$ cat src/rtl/del_sched_pkg.sv
// Shared types and defaults for the del_sched delay-unit scheduler.
package del_sched_pkg;

  localparam int N_REQ_DEF       = 4;
  localparam int SYNC_STAGES_DEF = 2;
  localparam int TO_CYCLES_DEF   = 255;
  localparam int ST_W            = 3;
  localparam int CNT_W           = 16;

  typedef enum logic [ST_W-1:0] {
    IDLE    = 3'd0,
    LAUNCH  = 3'd1,
    RELEASE = 3'd2,
    ACK     = 3'd3,
    ERR     = 3'd4
  } state_e;

endpackage

$ cat src/rtl/del_sched_rr.sv
// Round-robin picker: first set req bit at or after ptr, wrapping modulo N_REQ.
module del_sched_rr #(
  parameter int  N_REQ = 4,
  localparam int IDX_W = $clog2(N_REQ)
) (
  input  logic [N_REQ-1:0] req,
  input  logic [IDX_W-1:0] ptr,
  output logic             valid,
  output logic [IDX_W-1:0] index
);

  logic [IDX_W-1:0] cand;

  // Scan from the farthest candidate back to ptr so the closest one wins.
  always_comb begin
    valid = 1'b0;
    index = '0;
    cand  = '0;
    for (int i = N_REQ - 1; i >= 0; i--) begin
      cand = IDX_W'((int'(ptr) + i) % N_REQ);
      if (req[cand]) begin
        valid = 1'b1;
        index = cand;
      end
    end
  end

endmodule

$ cat src/rtl/del_sched.sv
// Round-robin scheduler sharing one asynchronous delay unit among N_REQ requesters.
// Optional LAUNCH/RELEASE timeout with ERR state is enabled by DEL_SCHED_TIMEOUT_EN.
module del_sched
  import del_sched_pkg::*;
#(
  parameter int  N_REQ       = N_REQ_DEF,
  parameter int  SYNC_STAGES = SYNC_STAGES_DEF,
  parameter int  TO_CYCLES   = TO_CYCLES_DEF,
  localparam int IDX_W       = $clog2(N_REQ)
) (
  input  logic             clk,
  input  logic             rst_n,
  input  logic [N_REQ-1:0] req,
  output logic [N_REQ-1:0] ack,
  output logic             del_req,
  input  logic             del_done,
  output logic [IDX_W-1:0] grant_id,
  output logic             busy,
  output logic             to_err
);

  state_e                 state_q, state_d;
  logic [IDX_W-1:0]       gnt_q, gnt_d;
  logic [IDX_W-1:0]       ptr_q, ptr_d;
  logic [SYNC_STAGES-1:0] sync_q, sync_d;
  logic                   armed_q, armed_d;
  logic                   done_s;
  logic                   rr_valid;
  logic [IDX_W-1:0]       rr_index;
  logic                   to_hit;

  function automatic logic [IDX_W-1:0] ptr_after(input logic [IDX_W-1:0] g);
    return (g == IDX_W'(N_REQ - 1)) ? '0 : g + 1'b1;
  endfunction

  del_sched_rr #(.N_REQ(N_REQ)) u_rr (
    .req   (req),
    .ptr   (ptr_q),
    .valid (rr_valid),
    .index (rr_index)
  );

  assign done_s = sync_q[SYNC_STAGES-1];

`ifdef DEL_SCHED_TIMEOUT_EN
  logic [CNT_W-1:0] cnt_q, cnt_d;

  // Held at zero in IDLE so it starts from zero on entering LAUNCH.
  always_comb begin
    cnt_d = cnt_q;
    if (state_q == IDLE)
      cnt_d = '0;
    else if (state_q == LAUNCH || state_q == RELEASE)
      cnt_d = cnt_q + 1'b1;
  end

  always_ff @(posedge clk or negedge rst_n) begin
    if (!rst_n) cnt_q <= '0;
    else        cnt_q <= cnt_d;
  end

  assign to_hit = (cnt_q == CNT_W'(TO_CYCLES - 1));
  assign to_err = (state_q == ERR);
`else
  logic unused_to_cfg;
  assign unused_to_cfg = (TO_CYCLES != 0);
  assign to_hit        = 1'b0;
  assign to_err        = 1'b0;
`endif

  // armed_q blocks a grant on the first edge after reset release.
  always_comb begin
    sync_d  = {sync_q[SYNC_STAGES-2:0], del_done};
    armed_d = 1'b1;
  end

  always_ff @(posedge clk or negedge rst_n) begin
    if (!rst_n) begin
      state_q <= IDLE;
      gnt_q   <= '0;
      ptr_q   <= '0;
      sync_q  <= '0;
      armed_q <= 1'b0;
    end else begin
      state_q <= state_d;
      gnt_q   <= gnt_d;
      ptr_q   <= ptr_d;
      sync_q  <= sync_d;
      armed_q <= armed_d;
    end
  end

  always_comb begin
    state_d = state_q;
    gnt_d   = gnt_q;
    ptr_d   = ptr_q;
    case (state_q)
      IDLE: begin
        if (armed_q && rr_valid) begin
          state_d = LAUNCH;
          gnt_d   = rr_index;
        end
      end
      LAUNCH: begin
        if (to_hit)      state_d = ERR;
        else if (done_s) state_d = RELEASE;
      end
      RELEASE: begin
        if (to_hit)       state_d = ERR;
        else if (!done_s) state_d = ACK;
      end
      ACK, ERR: begin
        // An owner that already dropped req leaves here on the first cycle.
        if (!req[gnt_q]) begin
          state_d = IDLE;
          ptr_d   = ptr_after(gnt_q);
        end
      end
      default: state_d = IDLE;
    endcase
  end

  always_comb begin
    ack      = '0;
    del_req  = 1'b0;
    busy     = (state_q != IDLE);
    grant_id = gnt_q;
    case (state_q)
      LAUNCH:   del_req = 1'b1;
      ACK, ERR: ack[gnt_q] = 1'b1;
      default:  ;
    endcase
  end

endmodule

$ cat config.mk
export PLATFORM = ihp-sg13g2
export DESIGN_NAME = del_sched
export DESIGN_NICKNAME = d
export VERILOG_FILES = /design/src/rtl/del_sched_pkg.sv /design/src/rtl/del_sched_rr.sv /design/src/rtl/del_sched.sv
export SDC_FILE = /design/constraint.sdc
export NUM_CORES = 1
export LEC_CHECK = 0
export BUFFER_PORTS_ARGS = -buffer_cell sg13g2_buf_2
export CAP_MARGIN = 20
export CORE_AREA = 18 18 81 84
export CTS_BUF_LIST = sg13g2_buf_16
export DETAILED_ROUTE_END_ITERATION = 10
export DIE_AREA = 0 0 99 102
export PLACE_DENSITY = 0.54
export SLEW_MARGIN = 15
export SYNTH_ARGS = -nofsm -noshare
export SYNTH_HDL_FRONTEND = slang
export SYNTH_HIERARCHICAL = 1
export SYNTH_SLANG_ARGS = --single-unit
$ cat constraint.sdc
create_clock -name clk -period 1.7 [get_ports clk]
set_input_delay 0.34 -clock clk [delete_from_list [all_inputs] [get_ports clk]]
set_output_delay 0.34 -clock clk [all_outputs]
set_load 0.01 [all_outputs]
==> impl_results.md, run 1 <==
* Status: finished clean
* Worst Path Required at roughly 1.4 ns
* RSZ-0062 raised after global routing: false
* Placed Area at 0.001041 mm²
* # Max-Cap Violations at 0
* Tapcell Cnt at 0
* Slew headroom at roughly 91%
* Ant diodes at 0
* Routed length on Metal4 at approximately 8 µm
* Initial antenna violation count at 0
* Worst-path fanout max at 8
* NumNets Final at 81
* Max-fanout violation count at 0
* DR WL Metal3 at approximately 700 µm
* Max VDD drop at between 5 and 6 mV
* Final wirelength at around 1.6 mm
* Final hold violation count at 0
* DRT Metal2 WL at ~910 µm
* CP endpoint kind: output pin
* Yosys cell types at 23
* Setup CP Type: flip-flop to output pin
* Final period util at about two thirds
* Largest net degree at the start of global routing at 9
* Post-synthesis cell count at 55
* Tmin final at between 1 and 1.5 ns
* Pwr Density at around 900 mW/mm²
* Root Driver: buf_16
* CTS Hold Bufs at 0
* Final setup viols at 0
* Vias per cell at 5.699
* Worst slew pin tran at ~0.22 ns
* Design area at approximately 0.0012 mm²
* Postcts setup bufs at 0
* First-pass GRT wire length at 2.556 mm
* Power consumption at approximately 1.1 mW
* Synthesized Nets at 62
* Gpl congestion at 0.4716
* Worst Setup Start Kind: flip-flop
* Syn avg cell area at approximately 17 µm²
* Row count at 17
* Starting density of the core at 22.81%
* Synth top area share at approximately half
* Arr. time, crit path at a little under 0.8 ns
* Die height at just over 100 µm
* P&R area growth vs syn at 29.37%
* Sequential share of the synthesized area at ~48%
* Fin Setup TNS at 0 ns
* Share of layout cells above drive strength 1 at a little over a quarter
* IO Count at 16
* Fin. max-slew vios at 0
* Hold Crit Class: flip-flop to flip-flop
* Top post-synthesis cells by area: dfrbpq_1 (48%), mux2_1 (9.9%), nor2_1 (6.3%), a21oi_1 (4.0%), nand2b_1 (4.0%)
* Drt wl/cell at roughly 22 µm
* Remaining DRCs at 0
* Placed Instances at a little under 70
* CTS tree: built
* Post-route clock skew at between 0.0015 and 0.002 ns
* Post-Layout Cell Count at 73
* Max Clock Freq at 902.7 MHz
* DR vias at 416
* Clock slew at reported path FFs at about 0.02 ns
* CTS Sinks at 9
* GR Overflow Total at 0
* Worst-Skew Late Latency at roughly 0.12 ns
* Leakage power at 182.7 nW
* Filler cells at 277
* Die width at between 90 and 100 µm
* Vias in the first global route at 446
* Full die area at approximately 0.01 mm²
* Antenna Nets Post-Route at 0
* Clk buf depth at 2
* Global Route Usage Sum at ~2.5%
* Hpwl dp at 1.250 mm
* Post-synth top area cell: dfrbpq_1
* Post_cts resized at 0
* Synth Flop Type: dfrbpq_1
* DR iter-0 viols at 20
* CTS Buf Count at 3
* Synth warn at 4
* Core area at about 0.0040 mm²
* PortBufs at 14
* H-tree depth at 1
* Drt pass-1 iters at 4
* Synthesized area at about 910 µm²
* Post-synthesis register bit count at 9
==> worst max-delay path, stage by stage (launching register included) <==
cell	delay, ns
dfrbpq_1	0.27
nand3_1	0.17
nor2_1	0.10
buf_2	0.10
==> per-stage QoR <==
stage	hold WS (ns)	util (%)	setup slack, ns
floorplan	0.1836	-	0.8066
global placement	0.1865	25.97	0.6531
detailed placement	0.1868	25.97	0.6490
CTS	0.1893	29.50	0.5660
global route	0.1915	29.50	0.4608
finish	0.1886	29.50	0.5923
==> final timing paths <==
kind                        startpoint        end  slack, ns  depth (start not counted)
setup / recovery           grant_id[0]     ack[3]       0.59                          3
hold / removal               sync_q[0]  sync_q[1]       0.19                          0
setup reg to reg           grant_id[0]   ptr_q[1]       0.78                          4
hold reg to reg              sync_q[0]  sync_q[1]       0.19                          0
max in group asynchronous        rst_n   ptr_q[0]       1.04                          2
min in group asynchronous        rst_n  sync_q[0]       0.39                          1
==> cell usage after synthesis, types with 2 or more instances <==
cell type,count
a21oi_1,4
nand2_1,2
inv_1,2
mux2_1,5
nand2b_1,4
dfrbpq_1,9
a221oi_1,2
nor3_1,3
o21ai_1,3
nor2_1,8
==> area by class of cell <==
type	count	area, µm²	share of cell area (%)
sequential	9	440.9	37.27
clock inverter	1	5.443	0.4601
clock buffer	3	136.1	11.50
timing repair buffer	15	134.3	11.35
tie	2	14.52	1.227
multi-input combinational	41	440.9	37.27
inverter	2	10.89	0.9202
==> registers in the layout, indices dropped and copies added (netlist names) <==
name      count
grant_id      2
state_q       2
armed_q       1
sync_q        2
ptr_q         2
==> power breakdown <==
part           switching [mW]  internal, mW
clock network          0.0690         0.258
registers              0.0770         0.386
logic                   0.117         0.156
==> layout by cell type, fill, tap and decap left out, drive strengths merged, types with 2 or more instances in the layout <==
| cell type | count |
|---|---|
| buf | 18 |
| inv | 3 |
| nand2 | 3 |
| a21oi | 4 |
| a221oi | 2 |
| nor2 | 8 |
| mux2 | 5 |
| dfrbpq | 9 |
| nor2b | 2 |
| nor3 | 4 |
| o21ai | 3 |
| nand2b | 4 |
==> logic make-up after synthesis <==
logic type	count (synthesis)	synth area share, %
xor gates and xnor gates	1	1.587
other	2	1.587
muxes	5	9.921
buffers and inverters	3	1.984
and+or+nand+nor	26	26.59
AOI/OAI and AO/OA	9	10.12
DFF	9	48.21
==> per-layer routing <==
metal | share of wire, % | GRT usage [%]
Metal2 | 56 | 6.535
Metal3 | 43 | 3.865
Metal4 | 0.49 | 0
Metal5 | 0 | 0
No activity file was read; power rests on OpenSTA's default activity.
==> run 2: changes to the inputs <==
PLACE_DENSITY = 0.55   (was 0.54)
clock period = 1 ns   (was 1.7 ns; I/O delays follow)
==> run 2 against run 1 <==
- global-route usage increased by 0.083 points
- critical path depth increased by 1
- routed wire length increased by 5.7%
- non-clock buffer count increased by 3
- clock skew decreased by 0.00097 ns
- largest cell class unchanged
- highest routed layer is now Metal3
==> impl_results.md, run 2 (synthesis gave the netlist of run 1 again) <==
* Post-Layout Cell Count at 76
* Die height at slightly above 100 µm
* Final setup margin at roughly 0.088 ns
* Final period util at approximately nine tenths
* CTS tree: built
* Worst slew pin tran at 0.1650 ns
* IO Count at 16
* FF-to-FF Start: grant_id[1]
* Die width at ~99 µm
* Final hold violation count at 0
* Final setup viols at 0
* Post-route clock skew at a little under 0.0006 ns
* CP endpoint kind: flip-flop
* Share of layout cells above drive strength 1 at approximately 28%
* Reg2reg end: state_q[0]
* Core area at 0.004010 mm²
* Worst-path fanout max at 7
* Final wirelength at around 1.7 mm
* Most frequent cells in the layout: buf_2 (15), dfrbpq_1 (9), nor2_1 (8), mux2_1 (5)
* Root Driver: buf_16
* Clock slew at reported path FFs at around 0.02 ns
* CTS Sinks at 9
* DR iter-0 viols at 10
* DR vias at 401
* Power consumption at between 1.5 and 2 mW
* Remaining DRCs at 0
* Tmin final at between 0.9 and 1 ns
* Arr. time, crit path at a little over 0.9 ns
* Antenna Nets Post-Route at 0
* Pwr Density at between 1500 and 2000 mW/mm²
* Slew headroom at slightly above 90%
* Worst Path Required at 1.00 ns
* Max Clock Freq at approximately 1100 MHz
* Crit path buffers/inverters at 0
* Crit path max-delay family: multiplexers
* Placed Area at 0.001065 mm²
* Global Route Usage Sum at 2.618%
* Vias per cell at 5.276
* Drt wl/cell at 22.53 µm
* Fin Setup TNS at 0 ns
* RSZ-0062 raised after global routing: false
* Fin. max-slew vios at 0
* Postcts setup bufs at 0
* Worst Setup Start Kind: flip-flop
* Max VDD drop at a little under 6 mV
* CTS Hold Bufs at 0
* Setup CP Type: flip-flop to flip-flop
* Worst reg-to-reg path cell count at 4
* Ant diodes at 0
* # Max-Cap Violations at 0
* Hold depth at 1
* Hold Crit Class: input port to flip-flop
* Crit-path cells: mux2_1 -> mux2_1 -> nor2b_1 -> or3_1
* Worst hold margin at between 0.15 and 0.2 ns
* Status: finished clean
* Post_cts resized at 0
* Clk buf depth at 2
* P&R area growth vs syn at 31.94%
* Tapcell Cnt at 0
* Delay of the slowest cell on the worst path at 0.26 ns
* CTS Buf Count at 3
* First-pass GRT wire length at about 2.7 mm
* Min-delay src: del_done
* Gpl congestion at approximately 0.47
* Design area at roughly 0.0012 mm²
* H-tree depth at 1
* NumNets Final at 84
* Sink of the worst hold path: sync_q[0]
* Vias in the first global route at between 400 and 500
* Starting density of the core at 22.81%
* Drt pass-1 iters at 4
* PortBufs at 14
* Pre-CTS setup slack at 0.1029 ns
* Placed Instances at about 70
* Critical-path top delay cell: dfrbpq_1
* Max-fanout violation count at 0
* Fin util at a little under a third
* Commonest non-fill, non-tap cell in the layout: buf_2
* Leakage power at 182.7 nW
* Largest net degree at the start of global routing at 9
* Full die area at around 0.01 mm²
* Hpwl dp at 1.341 mm
* Initial antenna violation count at 0
* GR Overflow Total at 0
* Worst reg2reg setup slack at slightly below 0.09 ns
* Row count at 17
* Worst-Skew Late Latency at ~0.12 ns
* Cell with the most instances on the worst path: mux2_1
-- run 2: cell type report --
cell class / count / area [µm²]
Sequential cell: 9 / 440.9
Fill cell: 271 / 2803
Inverter: 2 / 10.89
Tie cell: 2 / 14.52
Clock inverter: 1 / 5.443
Timing Repair Buffer: 18 / 157.9
Multi-Input combinational cell: 41 / 440.9
Clock buffer: 3 / 136.1
-- run 2: layer usage --
| metal | global-route usage (%) | routed length (µm) | up-vias |
|---|---|---|---|
| Metal1 | - | - | 237 |
| Metal3 | 4.274 | 758 | 0 |
| Metal4 | 0 | 0 | 0 |
| Metal5 | 0 | 0 | - |
| Metal2 | 6.394 | 954 | 164 |
-- run 2: worst max path at each step --
stage	from	end	slack [ns]	cells after the start
floorplan	grant_id[1]	state_q[0]	0.11	4
global placement	req[3]	grant_id[0]	0.10	5
detailed placement	req[3]	grant_id[0]	0.10	5
CTS	grant_id[1]	ack[2]	0.02	4
global route	grant_id[0]	ptr_q[1]	0.01	5
finish	grant_id[1]	state_q[0]	0.09	4
-- run 2: worst reg2reg max path, stage by stage (launching register included) --
cell and delay [ns]:
dfrbpq_1 0.26, mux2_1 0.21, mux2_1 0.12, nor2b_1 0.07, or3_1 0.14
-- run 2: power by group --
part,internal (mW),switching (mW)
clock network,0.439,0.122
registers,0.657,0.124
logic,0.277,0.212
==> run 3: changes to the inputs <==
CORE_AREA = 35 35 98 101   (was 18 18 81 84)
DIE_AREA = 0 0 133 136   (was 0 0 99 102)
==> run 3 against run 2 <==
- hold slack lost 0.0020 ns
- die area up 79%
- fmax about the same
- final cell count shrank 1.3%
- clock skew about the same
- combinational power about the same
- clock-buffer cell count unchanged
- register-to-register slack hardly changed
- global-route usage decreased by 1.1 points
- via count rose by 5.0%
- sequential share of layout area is 0.28 points higher
- largest cell class unchanged
==> impl_results.md, run 3 (synthesis gave the netlist of run 1 again) <==
* Status: finished clean
* DR vias at around 420
* Worst hold margin at around 0.17 ns
* Worst slew pin tran at ~0.22 ns
* FF-to-FF Start: grant_id[1]
* Psw at 0.4627 mW
* Cell with the most instances on the worst path: mux2_1
* Starting density of the core at about a quarter
* DR iter-0 viols at 38
* Gpl congestion at 0.4969
* Max Clock Freq at approximately 1100 MHz
* Tapcell Cnt at 0
* Placed Instances at 72
* Final setup margin at just under 0.09 ns
* # Max-Cap Violations at 0
* Worst Setup Start Kind: flip-flop
* Net Sw Frac at 25.26%
* Min-delay src: del_done
* Worst Setup SP: grant_id[1]
* Post-route clock skew at about 0.00073 ns
* Routed length on Metal4 at about 18 µm
* CP endpoint kind: flip-flop
* NumNets Final at 83
* Clock slew at reported path FFs at approximately 0.020 ns
* Crit-path cells: mux2_1 -> mux2_1 -> nor2b_1 -> or3_1
* DR WL Metal3 at roughly 960 µm
* Final hold violation count at 0
* Share of layout cells above drive strength 1 at between 20% and 30%
* Hold depth at 1
* CTS Sinks at 9
* Worst reg2reg setup slack at around 0.089 ns
* GR Overflow Total at 0
* Final setup viols at 0
* P&R area growth vs syn at 30.95%
* Pwr Density at roughly 1500 mW/mm²
* Die width at 133 µm
* Worst-path fanout max at 7
* Clk buf depth at 2
* Core area at around 0.0038 mm²
* Placed Area at 0.001063 mm²
* H-tree depth at 1
* Row count at 16
* Sink of the worst hold path: sync_q[0]
* Post-Layout Cell Count at 75
* PortBufs at 14
* Arr. time, crit path at slightly above 0.9 ns
* IO Count at 16
* Vias per cell at roughly 5.6
* Reg power frac at a little over two fifths
* First-pass GRT wire length at 2.865 mm
* Tmin final at 0.9115 ns
* DRT Metal2 WL at 960 µm
* Postcts setup bufs at 0
* Logic pwr share at a little over a quarter
* Final wirelength at ~1.9 mm
* Highest Signal Layer: Metal4
* Fin util at between 30% and 40%
* Initial antenna violation count at 0
* Most frequent cells in the layout: buf_2 (14), dfrbpq_1 (9), nor2_1 (8), mux2_1 (5)
* Commonest non-fill, non-tap cell in the layout: buf_2
* Hpwl dp at roughly 1.6 mm
* Pint at between 1 and 1.5 mW
* Worst-Skew Late Latency at around 0.12 ns
* Fin. max-slew vios at 0
* Power consumption at 1.832 mW
* Die height at around 140 µm
* Drt wl/cell at 25.85 µm
* Remaining DRCs at 0
* Global Route Usage Sum at approximately 1.5%
* Root Driver: buf_16
* CTS Buf Count at 3
* Hold Crit Class: input port to flip-flop
* Fin Setup TNS at 0 ns
* Drt pass-1 iters at 4
* Clock power share at 30.4%
* Max VDD drop at 9.064 mV
* Setup CP Type: flip-flop to flip-flop
* Worst Path Required at 1.00 ns
* Final period util at roughly 91%
* Reg2reg end: state_q[0]
* Leakage power at approximately 170 nW
* Critical-path top delay cell: dfrbpq_1
* Pre-CTS setup slack at roughly 0.080 ns
* RSZ-0062 raised after global routing: false
* Design area at between 0.001 and 0.0015 mm²
* Filler cells at about 270
* Delay of the slowest cell on the worst path at between 0.2 and 0.3 ns
* Largest net degree at the start of global routing at 9
* Max-fanout violation count at 0
* Slew headroom at 91.31%
* Vias in the first global route at 460
* Antenna Nets Post-Route at 0
* CTS tree: built
* Worst reg-to-reg path cell count at 4
* Ant diodes at 0
* Full die area at roughly 0.018 mm²
[run 3: layout make-up]
| class | count | area, µm² | share of cell area (%) |
|---|---|---|---|
| tie | 2 | 14.52 | 1.212 |
| clock inverter | 1 | 5.443 | 0.4545 |
| timing repair buffer | 17 | 148.8 | 12.42 |
| clock buffer | 3 | 136.1 | 11.36 |
| multi-input combinational | 41 | 440.9 | 36.82 |
| sequential | 9 | 440.9 | 36.82 |
| inverter | 2 | 10.89 | 0.9091 |
[run 3: worst max-delay path by stage]
stage / to / cells past startpoint
after floorplan: state_q[0] / 4
after global placement: grant_id[0] / 5
after detailed placement: grant_id[0] / 5
after CTS: ack[2] / 4
after global routing: ack[3] / 3
final: state_q[0] / 4
[run 3: power groups by stage]
stage,logic [mW],clock network [mW],registers [mW]
4_1_cts,0.521,0.564,0.771
6_report,0.493,0.557,0.782
3_5_place_dp,0.516,0,0.774
2_1_floorplan,0.322,0,0.767
5_1_grt,0.549,0.577,0.797
3_3_place_gp,0.517,0,0.767
[run 3: what timing repair did]
action                     in CTS  in global routing
gates resized for setup         0                  0
hold buffers                    0                  0
setup endpoints to repair       0                  1
[run 3: critical path: cells and delay by family, from the launching register on]
kind,cells,cell delay [ns]
AND/OR/NAND/NOR,2,0.21
flip-flops,1,0.26
multiplexers,2,0.33
[run 3: per-layer routing]
metal,vias to the layer above,track usage (%)
Metal1,234,-
Metal5,-,0
Metal2,183,3.169
Metal4,0,0
Metal3,4,3.010
